==> src/rtl/mysoc_ram_copy_master.sv <==
// Avalon-MM copy master: moves a block of 32-bit words from src to dst
// using single-word reads and writes, one read outstanding at a time.
module mysoc_ram_copy_master #(
    parameter int ADDR_W = 32,
    parameter int LEN_W  = 16,
    parameter int DATA_W = 32
) (
    input  logic                  clk,
    input  logic                  reset_n,
    input  logic                  start,
    input  logic [ADDR_W-1:0]     src_addr,
    input  logic [ADDR_W-1:0]     dst_addr,
    input  logic [LEN_W-1:0]      len,
    output logic                  busy,
    output logic                  done,
    output logic [LEN_W-1:0]      words_done,
    output logic [ADDR_W-1:0]     avm_address,
    output logic                  avm_read,
    output logic                  avm_write,
    output logic [DATA_W/8-1:0]   avm_byteenable,
    output logic [DATA_W-1:0]     avm_writedata,
    input  logic [DATA_W-1:0]     avm_readdata,
    input  logic                  avm_readdatavalid,
    input  logic                  avm_waitrequest
);

    typedef enum logic [2:0] {
        IDLE,
        RD_REQ,
        RD_WAIT,
        WR_REQ,
        DONE
    } state_t;

    localparam logic [ADDR_W-1:0] ALIGN_MASK = ~ADDR_W'(3);
    localparam logic [ADDR_W-1:0] WORD_BYTES = ADDR_W'(4);

    state_t              state;
    state_t              state_nxt;
    logic [ADDR_W-1:0]   src;
    logic [ADDR_W-1:0]   src_nxt;
    logic [ADDR_W-1:0]   dst;
    logic [ADDR_W-1:0]   dst_nxt;
    logic [ADDR_W-1:0]   addr_nxt;
    logic [LEN_W-1:0]    rem;
    logic [LEN_W-1:0]    rem_nxt;
    logic [LEN_W-1:0]    words_nxt;
    logic [DATA_W-1:0]   wdata_nxt;

    assign avm_byteenable = '1;

    always_comb begin
        state_nxt = state;
        src_nxt   = src;
        dst_nxt   = dst;
        rem_nxt   = rem;
        words_nxt = words_done;
        addr_nxt  = avm_address;
        wdata_nxt = avm_writedata;
        unique case (state)
            IDLE: begin
                if (start) begin
                    src_nxt   = src_addr & ALIGN_MASK;
                    dst_nxt   = dst_addr & ALIGN_MASK;
                    rem_nxt   = len;
                    words_nxt = '0;
                    if (len == '0) begin
                        state_nxt = DONE;
                    end else begin
                        state_nxt = RD_REQ;
                        addr_nxt  = src_addr & ALIGN_MASK;
                    end
                end
            end
            RD_REQ: begin
                if (!avm_waitrequest) begin
                    state_nxt = RD_WAIT;
                end
            end
            RD_WAIT: begin
                if (avm_readdatavalid) begin
                    wdata_nxt = avm_readdata;
                    addr_nxt  = dst;
                    state_nxt = WR_REQ;
                end
            end
            WR_REQ: begin
                if (!avm_waitrequest) begin
                    words_nxt = words_done + LEN_W'(1);
                    src_nxt   = src + WORD_BYTES;
                    dst_nxt   = dst + WORD_BYTES;
                    rem_nxt   = rem - LEN_W'(1);
                    if (rem == LEN_W'(1)) begin
                        state_nxt = DONE;
                    end else begin
                        state_nxt = RD_REQ;
                        addr_nxt  = src + WORD_BYTES;
                    end
                end
            end
            DONE: begin
                state_nxt = IDLE;
            end
            default: begin
                state_nxt = IDLE;
            end
        endcase
    end

    // Bus outputs are decoded from the next state so they leave a flop
    // in the same cycle the state register enters the matching state.
    always_ff @(posedge clk or negedge reset_n) begin
        if (!reset_n) begin
            state         <= IDLE;
            src           <= '0;
            dst           <= '0;
            rem           <= '0;
            words_done    <= '0;
            avm_address   <= '0;
            avm_writedata <= '0;
            avm_read      <= 1'b0;
            avm_write     <= 1'b0;
            busy          <= 1'b0;
            done          <= 1'b0;
        end else begin
            state         <= state_nxt;
            src           <= src_nxt;
            dst           <= dst_nxt;
            rem           <= rem_nxt;
            words_done    <= words_nxt;
            avm_address   <= addr_nxt;
            avm_writedata <= wdata_nxt;
            avm_read      <= (state_nxt == RD_REQ);
            avm_write     <= (state_nxt == WR_REQ);
            busy          <= (state_nxt == RD_REQ) ||
                             (state_nxt == RD_WAIT) ||
                             (state_nxt == WR_REQ);
            done          <= (state_nxt == DONE);
        end
    end

endmodule

==> config.mk <==
export PLATFORM = ihp-sg13g2
export DESIGN_NAME = mysoc_ram_copy_master
export DESIGN_NICKNAME = d
export VERILOG_FILES = /design/src/rtl/mysoc_ram_copy_master.sv
export SDC_FILE = /design/constraint.sdc
export NUM_CORES = 1
export LEC_CHECK = 0
export BUFFER_PORTS_ARGS = -buffer_cell sg13g2_buf_2
export CORE_MARGIN = 22
export CORE_UTILIZATION = 50
export CTS_CLUSTER_DIAMETER = 30
export DETAILED_ROUTE_END_ITERATION = 6
export PLACE_DENSITY = 0.87
export SLEW_MARGIN = 20
export SYNTH_ARGS = -nofsm -noshare
export SYNTH_HDL_FRONTEND = slang
export SYNTH_SLANG_ARGS = --single-unit
export TNS_END_PERCENT = 20
==> constraint.sdc <==
create_clock -name clk -period 1.4 [get_ports clk]
set_input_delay 0.28 -clock clk [delete_from_list [all_inputs] [get_ports clk]]
set_output_delay 0.28 -clock clk [all_outputs]
set_load 0.005 [all_outputs]
; ---- After elaboration in Yosys (flattened, before gate mapping)
; Cells that the tools add are included.
[totals]
word_cells = 62
reg_bits = 167
output_inout_bits = 88
in_bits = 117
[op_classes]
reduce_logical = 9
addsub = 4
mux = 25
eq_ne = 13
[ops]
columns = op, n
row1 = $mux 32, 9
row2 = $pmux 32 s2, 2
row3 = $pmux 32 s3, 1
row4 = $add 32x3->32 const B, 2
row5 = $mux 16, 4
row6 = $pmux 16 s2, 2
row7 = $mux 3, 6
row8 = $add 16x1->16 const B, 1
row9 = $eq 16x1->1 const B, 1
row10 = $logic_not 16->1, 1
row11 = $sub 16x1->16 const B, 1
row12 = $eq 3x2->1 const B, 4
row13 = $pmux 3 s4, 1
row14 = $ne 2x2->1 const B, 5
row15 = $eq 3x1->1 const B, 2
row16 = $reduce_and 6->1, 1
row17 = $eq 3x3->1 const B, 1
row18 = $logic_not 3->1, 1
row19 = $reduce_and 3->1, 1
row20 = $reduce_bool 3->1, 1
row21 = $logic_or 1x1->1, 2
row22 = $reduce_and 2->1, 1
row23 = $reduce_bool 2->1, 1

; ---- Depth between registers and ports, before layout
; Gate-level depths: netlist of the first run.
[logic_depth]
word_depth = 7
mapped_depth = 11
depth_no_buf = 6

; ---- Worst setup path before layout of the first run
; OpenSTA, ideal clock, no wires.
[synth_path]
path_type = reg-to-reg
start = register src[5]
end = register avm_address[23]
setup_time_ns = 0.125
synth_period_minus_slack_ns = 1.500
path_stages_with_launch = 11
path_buffers = 4
path_slack_ns = -0.100
arrival_time_ns = 1.375
required_time_ns = 1.275
cell_sequence = dfrbpq_1 -> buf_8 -> nand4_1 -> buf_4 -> or4_1 -> buf_4 -> buf_8 -> or4_1 -> xnor2_1 -> a221oi_1 -> a21oi_1
[synth_via]
elab_chain_cells = 4
[synth_lines]
columns = item, line_no
row1 = "start, declared", 40  ; logic [ADDR_W-1:0] src;
row2 = "start signal, assigned", 127  ; src <= src_nxt;
row3 = $add 32x3->32, 97  ; addr_nxt = src + WORD_BYTES;
row4 = $mux 32, 93  ; if (rem == LEN_W'(1)) begin
row5 = $mux 32, 88  ; if (!avm_waitrequest) begin
row6 = $pmux 32 s3, 60  ; unique case (state)
row7 = "end signal, assigned", 131  ; avm_address <= addr_nxt;
row8 = "end, declared", 17  ; output logic [ADDR_W-1:0] avm_address,
; Every way passes these cells. The select of a mux whose other input is x is not followed.
; A chain may end at the register's enable or synchronous reset.

; ---- Worst setup path after layout of the first run
[layout_path]
start = register src[4]
end = register avm_address[18]
; Same word-level chain as after synthesis.

==> results of run 1 <==
## cell families after synthesis
kind of cell / synth area share (%)
AND/OR/NAND/NOR: 19.6
AO/OA/AOI/OAI: 16.9
flip-flops: 46.9
buffers and inverters: 7.98
multiplexers: 5.07
XOR/XNOR: 3.45
other: 0.0432
## metrics by stage
step                      instance area (sq um)  util (%)  TNS (ps)
after floorplan                           16900         -      -212
final                                     21500      64.8      -476
after global placement                    19600      59.2     -6690
after CTS                                 21200      63.9     -48.8
after detailed placement                  19600      59.2     -7420
after global routing                      21500      64.8     -1910
## registers in the layout, summed over array words and instances (netlist names), 2 cells and up
register,cells
avm_writedata,32
state,2
dst,30
avm_address,31
words_done,16
src,30
rem,16
## cells in the final DEF (no fill, tap or decap), drive strengths merged, types with 11 or more instances in the layout
cell type,n
a221oi,27
dfrbpq,161
or2,14
nor3,47
nand3,30
mux2,47
nand2b,17
inv,48
xnor2,22
buf,506
nand2,68
o21ai,110
xor2,18
a21oi,87
a21o,11
nor2,92
and2,17
nor4,22
a22oi,48
nand4,25
## critical path, delay by kind of cell (launching register included)
family / cells / cell delay [ps]
flops: 1 / 180
simple gates: 3 / 510
buf+inv: 2 / 270
xor+xnor: 1 / 150
compound gates: 2 / 270
## power breakdown
part           switching, uW  total [uW]  internal (uW)
registers                908       10000           9090
logic                   4260        7640           3380
clock network           1520        4910           3390
## area by class of cell
| class | count | share of cell area, % |
|---|---|---|
| inverter | 47 | 1.20 |
| tie | 4 | 0.135 |
| multi-input combinational | 732 | 35.9 |
| clock inverter | 1 | 0.0253 |
| sequential | 161 | 36.7 |
| clock buffer | 49 | 6.99 |
| timing repair buffer | 457 | 19.0 |
## routing by layer
metal	wire length [microns]	up-vias	part of all wire, %
Metal2	22600	4349	52
Metal5	32	-	0.074
Metal1	-	4637	-
Metal4	2750	8	6.3
Metal3	18000	474	42
## timing repair
action,in CTS,in global routing
hold buffers,0,0
endpoints found under the setup margin,16,91
gates resized for setup,7,58
endpoints found under the hold margin,0,0
pin swaps,8,40
setup buffers,3,11
## path summary, 6_finish.rpt
| check | startpoint | cells past startpoint | slack (ps) | to |
|---|---|---|---|---|
| max | src[4]$_DFFE_PN0P_ | 8 | -90 | avm_address[18]$_DFFE_PN0P_ |
| min | dst_addr[2] | 3 | 80 | dst[2]$_DFFE_PN0P_ |
| max reg2reg | src[4]$_DFFE_PN0P_ | 8 | -90 | avm_address[18]$_DFFE_PN0P_ |
| max in group asynchronous | reset_n | 4 | 770 | src[13]$_DFFE_PN0P_ |
| min reg2reg | avm_address[1]$_DFFE_PN0P_ | 1 | 300 | avm_address[1]$_DFFE_PN0P_ |
| min in group asynchronous | reset_n | 2 | 230 | dst[11]$_DFFE_PN0P_ |
==> out/metrics.yaml, run 1 <==
clock_network:
  clkLatencyLatePin_ps: 380
  htreeDepth: 5
  cts_buffers: 49
  cts_buffer_depth: 3
  cts_tree: "done"
  clkSinkCount: 161
  clockRootBuffer: "buf_8"
  cts.reportedPaths.clkPinSlew_ps: 30
timing:
  fin_crit_sh_pct: 106
  finalClockSkew_ps: 15.0
  worst_pin_slew_ps: 309
  holdWs_ps: 81.9
  fmaxAchievable_ghz: 0.671
  layout_setup_ws_ps: -89.7
  hold_viol: 0
  min_period_ps: 1490
  fanout_violations: 1
  drv_slew: 0
  relSlewSlack_pct: 87.7
  setup_violations: 13
  rsz0062_at_grt: "true"
critical_path:
  start_kind: "register"
  arrival_ps: 1740
  cp_max_fo: 5
  cpMaxStageDelayCell: "dfrbpq_1"
  max_stage_delay_ps: 180
  cp_data_required_time_ps: 1650
  timing_worst_setup_path_type: "register to register"
  cpMostUsedCell: "nand4_1"
  endpoint_kind: "register"
  cp_cell_sequence: "nand4_1 -> buf_2 -> nor4_2 -> buf_1 -> nand4_1 -> xnor2_1 -> a221oi_1 -> a21oi_1"
finish:
  nets: 1569
  layout-drive-gt1-share_pct: 25.4
  multi_input_area_sq_um: 7730
  n_antenna_cell: 0
  regArea_sq_um: 7900
  area_growth_pct: 27.9
  fillers: 1581
  fin_cells: 1451
route:
  drt_iter0_drc: 718
  vias: 9468
  wl_per_cell_microns: 29.9
  drc: 0
  routed_wl_microns: 43400
  ant_nets: 0
  first_pass_iters: 5
  vias_per_cell: 6.53
global_route:
  grt_max_degree: 17
  overflow: 0
  antenna_found_initial: 0
  metal3_usage_pct: 15.9
  grt_use_total_pct: 10.9
  grt_pass1_vias: 9178
  grtUsagemetal4_pct: 0.488
  metal2_usage_pct: 28.6
  grt_pass1_wl_microns: 65000
  grt-busiest-layer: "Metal2"
placement:
  pre_cts_ws_ps: -292
  port_buffers: 196
  dp_cells: 1388
  place_hpwl_microns: 33500
  routabilityCongestion: 0.546
floorplan:
  floorplan.die.height_microns: 227
  ios: 205
  core-area_sq_um: 33200
  rows: 48
  die_w_microns: 227
  initial_core_util_pct: 50.7
  dieArea_sq_um: 51700
  taps: 0
yosys:
  avgSynthCellArea_sq_um: 16.0
  ys_seq_area_share_pct: 46.9
  synth.distinct_cells: 35
  synth_top_area_share_pct: 46.9
  synth.area.top_cells: "dfrbpq_1 47%, o21ai_1 5.9%, mux2_1 5.1%"
  yosysMostFrequentCell: "dfrbpq_1"
  synth_cells: 1053
  yosysTopAreaCell: "dfrbpq_1"
  ys_warn_count: 1
  synthFlopType: "dfrbpq_1"
  ys_ff_latch: 161
  yosys-top-cells-count: "161 x dfrbpq_1, 110 x o21ai_1, 92 x nor2_1"
  synthesis.area_sq_um: 16800
pwr:
  powerDensity_nw_per_um2: 1050
  total_power_uw: 22500
  p_leak_uw: 0.898
  irDropWorstVdd_mv: 20.1
outcome:
  outcome: "finished, violations left"
  violations: "max-fanout violations, negative setup slack"
worst_hold_path:
  hp-class: "input port to register"
job:
  cap_violations: 0
(Power assumes the default switching activity.)
==> run 2, diff against run 1 <==
==> config.mk (replaced) <==
export PLATFORM = ihp-sg13g2
export DESIGN_NAME = mysoc_ram_copy_master
export DESIGN_NICKNAME = d
export VERILOG_FILES = /design/src/rtl/mysoc_ram_copy_master.sv
export SDC_FILE = /design/constraint.sdc
export NUM_CORES = 1
export LEC_CHECK = 0
export CORE_MARGIN = 20
export CORE_UTILIZATION = 50
export CTS_CLUSTER_DIAMETER = 30
export DETAILED_ROUTE_END_ITERATION = 6
export DONT_BUFFER_PORTS = 1
export PLACE_DENSITY = 0.8
export SLEW_MARGIN = 20
export SYNTH_ARGS = -nofsm -noshare
export SYNTH_HDL_FRONTEND = slang
export SYNTH_SLANG_ARGS = --single-unit
==> out/metrics.yaml, run 2 (synthesized netlist as in run 1, its figures left out) <==
timing:
  finalSetupTns_ps: -106
  min_period_ps: 1430
  finalClockSkew_ps: 10.3
  fanout_violations: 1
  drv_slew: 0
  layout_setup_ws_ps: -33.4
  fin_crit_sh_pct: 102
  setup_violations: 7
  hold_viol: 0
  relSlewSlack_pct: 90.4
  rsz0062_at_grt: "true"
  worst_pin_slew_ps: 240
  fmaxAchievable_ghz: 0.698
clock_network:
  htreeDepth: 5
  clockRootBuffer: "buf_8"
  cts_tree: "done"
  clkSinkCount: 161
  cts_buffer_depth: 3
  clkLatencyLatePin_ps: 370
  cts_buffers: 49
  cts.reportedPaths.clkPinSlew_ps: 30
critical_path:
  r2r-start: "src[2]$_DFFE_PN0P_"
  r2r_cells: 9
  cp_data_required_time_ps: 1650
  cp_cell_sequence: "nand4_1 -> or4_1 -> buf_8 -> buf_1 -> buf_8 -> nor4_2 -> xnor2_1 -> o21ai_1 -> mux2_1"
  max_stage_delay_ps: 220
  timing_worst_setup_path_type: "register to register"
  cpMostUsedCell: "buf_8"
  arrival_ps: 1680
  cp_max_fo: 6
  start_kind: "register"
  r2r_setup_slack_ps: -30
  endpoint_kind: "register"
  r2r_end: "avm_address[29]$_DFFE_PN0P_"
  cpMaxStageDelayCell: "or4_1"
floorplan:
  floorplan.die.height_microns: 223
  ios: 205
  taps: 0
  initial_core_util_pct: 51.8
  core-area_sq_um: 32500
  die_w_microns: 223
  dieArea_sq_um: 49900
  rows: 47
route:
  vias_per_cell: 6.99
  first_pass_iters: 4
  routed_wl_microns: 40000
  ant_nets: 0
  drc: 0
  metal3_length_microns: 17600
  metal2Wirelength_microns: 20300
  wl_metal4_microns: 2080
  drt_iter0_drc: 668
  wl_per_cell_microns: 33.2
  vias: 8441
job:
  cap_violations: 0
placement:
  port_buffers: 0
  routabilityCongestion: 0.567
  place_hpwl_microns: 30500
finish:
  multi_input_area_sq_um: 7680
  area_growth_pct: 15.8
  top_register: "avm_writedata"
  final_util_pct: 59.9
  fillers: 1621
  final_cell_mix: "160 x dfrbpq_1, 127 x buf_1, 110 x o21ai_1, 88 x nor2_1, 82 x a21oi_1"
  n_antenna_cell: 0
  top_regs: "avm_writedata x32, avm_address x31"
  regArea_sq_um: 7890
  largest_reg_flops: 32
  nets: 1325
  layout-drive-gt1-share_pct: 12.3
  layout_commonest_cell: "dfrbpq_1"
pwr:
  powerDensity_nw_per_um2: 1100
  total_power_uw: 21400
  irDropWorstVdd_mv: 16.8
  p_leak_uw: 0.955
worst_hold_path:
  hold_start: "src_addr[13]"
  hold_end: "src[13]$_DFFE_PN0P_"
  hp-class: "input port to register"
  min_delay_path_depth: 2
global_route:
  antenna_found_initial: 0
  grt_pass1_wl_microns: 58800
  grt_max_degree: 162
  grt_use_total_pct: 10.2
  overflow: 0
  grt_pass1_vias: 8085
outcome:
  violations: "max-fanout violations, negative setup slack"
  outcome: "finished, violations left"
run 2: worst max path at each step:
stage | startpoint | end | slack [ps]
finish | src[2]$_DFFE_PN0P_ | avm_address[29]$_DFFE_PN0P_ | -30
global route | src[2]$_DFFE_PN0P_ | avm_address[25]$_DFFE_PN0P_ | -140
CTS | src[5]$_DFFE_PN0P_ | avm_address[25]$_DFFE_PN0P_ | -20
detailed placement | src[2]$_DFFE_PN0P_ | avm_address[25]$_DFFE_PN0P_ | -100
global placement | src[2]$_DFFE_PN0P_ | avm_address[30]$_DFFE_PN0P_ | -30
floorplan | src[2]$_DFFE_PN0P_ | avm_address[23]$_DFFE_PN0P_ | -80
run 2: area by class of cell:
cell class | instances | area share (%)
Timing Repair Buffer | 213 | 10.8
Inverter | 47 | 1.32
Tie cell | 4 | 0.149
Clock inverter | 1 | 0.0280
Clock buffer | 49 | 7.72
Sequential cell | 161 | 40.5
Multi-Input combinational cell | 732 | 39.5
run 2: metal layers:
metal | track usage (%) | vias up | part of all wire, %
Metal4 | 0.200 | 0 | 5.2
Metal5 | 0 | - | 0
Metal1 | - | 4144 | -
Metal2 | 25.6 | 3979 | 51
Metal3 | 16.1 | 318 | 44
run 2: timing repair:
action / in CTS / in global routing
resized for setup: 7 / 42
setup buffers: 2 / 10
endpoints found under the setup margin: 15 / 82
pin swaps: 13 / 45
gates cloned: 0 / 0
hold buffers: 10 / 11
hold endpoints to repair: 10 / 11
run 2: worst max-delay path, delay by kind of cell (launching register included):
family | cells | cell delay, ps
xor gates and xnor gates | 1 | 130
AOI/OAI and AO/OA | 1 | 110
muxes | 1 | 130
buffers and inverters | 3 | 260
DFF | 1 | 180
and+or+nand+nor | 3 | 510
run 2: per-stage QoR:
step	hold slack, ps	instance area [sq um]	setup WS, ps	cells
global route	0.390	19500	-139	1207
global placement	296	17300	-30.2	1126
floorplan	272	16900	-82.0	1056
finish	14.5	19500	-33.4	1207
CTS	1.00	19000	-23.2	1188
detailed placement	305	17300	-104	1126
run 2: where the power goes:
group | total [uW] | internal [uW] | switching [uW]
sequential | 10200 | 9080 | 1100
clock | 4900 | 3390 | 1510
combinational | 6300 | 2690 | 3620
total | 21400 | 15200 | 6230
==> run 3, diff against run 2 <==
--- a/config.mk
+++ b/config.mk
@@ -11,6 +11,7 @@
 export DETAILED_ROUTE_END_ITERATION = 6
 export DONT_BUFFER_PORTS = 1
 export PLACE_DENSITY = 0.8
+export SKIP_CTS_REPAIR_TIMING = 1
 export SLEW_MARGIN = 20
 export SYNTH_ARGS = -nofsm -noshare
 export SYNTH_HDL_FRONTEND = slang
==> out/metrics.yaml, run 3 (synthesized netlist as in run 1, its figures left out) <==
pwr:
  pwr-share-clk_pct: 22.9
  switching_share_pct: 29.2
  irDropWorstVdd_mv: 16.8
  p_leak_uw: 0.952
  intPower_uw: 15200
  p_seq_share_pct: 47.5
  combPwrFrac_pct: 29.6
  powerDensity_nw_per_um2: 1100
  switchingPower_uw: 6250
placement:
  place_hpwl_microns: 30500
  pre_cts_ws_ps: -104
  routabilityCongestion: 0.567
  port_buffers: 0
floorplan:
  taps: 0
  dieArea_sq_um: 49900
  floorplan.die.height_microns: 223
  initial_core_util_pct: 51.8
  core-area_sq_um: 32500
  die_w_microns: 223
  ios: 205
  rows: 47
outcome:
  outcome: "finished, violations left"
  violations: "max-fanout violations, negative setup slack"
critical_path:
  cp_max_fo: 5
  endpoint_kind: "register"
  arrival_ps: 1750
  r2r-start: "src[5]$_DFFE_PN0P_"
  start_kind: "register"
  timing_worst_setup_path_type: "register to register"
  cp_data_required_time_ps: 1650
  crit_start: "src[5]$_DFFE_PN0P_"
route:
  drt_iter0_drc: 641
  ant_nets: 0
  drc: 0
  wl_per_cell_microns: 33.2
  vias: 8472
  routed_wl_microns: 40200
  first_pass_iters: 5
  vias_per_cell: 6.98
finish:
  nets: 1331
  final_cell_mix: "159 x dfrbpq_1, 130 x buf_1, 110 x o21ai_1, 86 x nor2_1, 79 x a21oi_1"
  area_growth_pct: 16.2
  largest_reg_flops: 32
  layout-drive-gt1-share_pct: 13.5
  layout_commonest_cell: "dfrbpq_1"
  fillers: 1613
  n_antenna_cell: 0
  top_register: "avm_writedata"
  final_util_pct: 60.1
  top_regs: "avm_writedata x32, avm_address x31"
worst_hold_path:
  hp-class: "input port to register"
  hold_start: "src_addr[13]"
global_route:
  grtUsagemetal4_pct: 0.200
  grt_pass1_wl_microns: 58700
  grt-busiest-layer: "Metal2"
  grt_max_degree: 162
  grt_pass1_vias: 8039
  grt_use_total_pct: 10.2
  overflow: 0
  metal3_usage_pct: 16.0
  metal2_usage_pct: 25.5
  antenna_found_initial: 0
timing:
  min_period_ps: 1510
  hold_viol: 0
  finalClockSkew_ps: 10.6
  fanout_violations: 1
  rsz0062_at_grt: "true"
  fmaxAchievable_ghz: 0.664
  drv_slew: 0
  layout_setup_ws_ps: -105
  fin_crit_sh_pct: 108
  relSlewSlack_pct: 90.6
  worst_pin_slew_ps: 237
  setup_violations: 23
clock_network:
  cts_tree: "done"
  htreeDepth: 5
  clockRootBuffer: "buf_8"
  cts.reportedPaths.clkPinSlew_ps: 30
  cts_buffers: 49
  clkSinkCount: 161
  cts_buffer_depth: 3
  clkLatencyLatePin_ps: 370
job:
  cap_violations: 0
-- run 3: worst max-delay path, cell delays in order, from the launching register on --
cell and delay [ps]:
dfrbpq_2 190, nand4_1 170, or4_1 290, buf_2 120, nor4_2 220, xor2_1 130, a221oi_1 180, a21oi_1 90
-- run 3: area by class of cell --
| cell class | count | area, sq um | area share, % |
|---|---|---|---|
| Multi-Input combinational cell | 732 | 7740 | 39.6 |
| Sequential cell | 161 | 7890 | 40.4 |
| Inverter | 47 | 256 | 1.31 |
| Timing Repair Buffer | 219 | 2100 | 10.8 |
| Clock inverter | 1 | 5.44 | 0.0279 |
| Clock buffer | 49 | 1500 | 7.70 |
| Tie cell | 4 | 29.0 | 0.149 |
-- run 3: power by group through the flow --
| stage | clock [uW] | sequential (uW) | combinational (uW) |
|---|---|---|---|
| finish | 4900 | 10200 | 6340 |
| detailed placement | 0 | 10200 | 6000 |
| CTS | 4930 | 10200 | 6050 |
| floorplan | 0 | 9770 | 4520 |
| global route | 5150 | 10300 | 6990 |
| global placement | 0 | 10200 | 5800 |
-- run 3: metrics by stage --
| stage | setup TNS (ps) | power (uW) | hold slack [ps] | cells | cell area (sq um) |
|---|---|---|---|---|---|
| after floorplan | -148 | 14300 | 272 | 1056 | 16900 |
| after global placement | -306 | 16000 | 296 | 1126 | 17300 |
| after detailed placement | -792 | 16200 | 305 | 1126 | 17300 |
| after CTS | -464 | 21100 | -7.99 | 1176 | 18800 |
| after global routing | -3660 | 22500 | -1.66 | 1213 | 19500 |
| final | -1060 | 21400 | 13.5 | 1213 | 19500 |
-- run 3: routing by layer --
layer	wire length (microns)	vias to the layer above
Metal4	2210	4
Metal5	12	-
Metal1	-	4155
Metal2	20400	3973
Metal3	17600	340
-- run 3: worst paths after layout --
check | slack (ps) | end | cells past startpoint
max | -110 | avm_address[25]$_DFFE_PN0P_ | 7
min | 10 | src[13]$_DFFE_PN0P_ | 2
max reg2reg | -110 | avm_address[25]$_DFFE_PN0P_ | 7
min reg2reg | 310 | avm_address[1]$_DFFE_PN0P_ | 1
max in group asynchronous | 1240 | rem[8]$_DFFE_PN0P_ | 0
min in group asynchronous | 20 | avm_writedata[10]$_DFFE_PN0P_ | 0
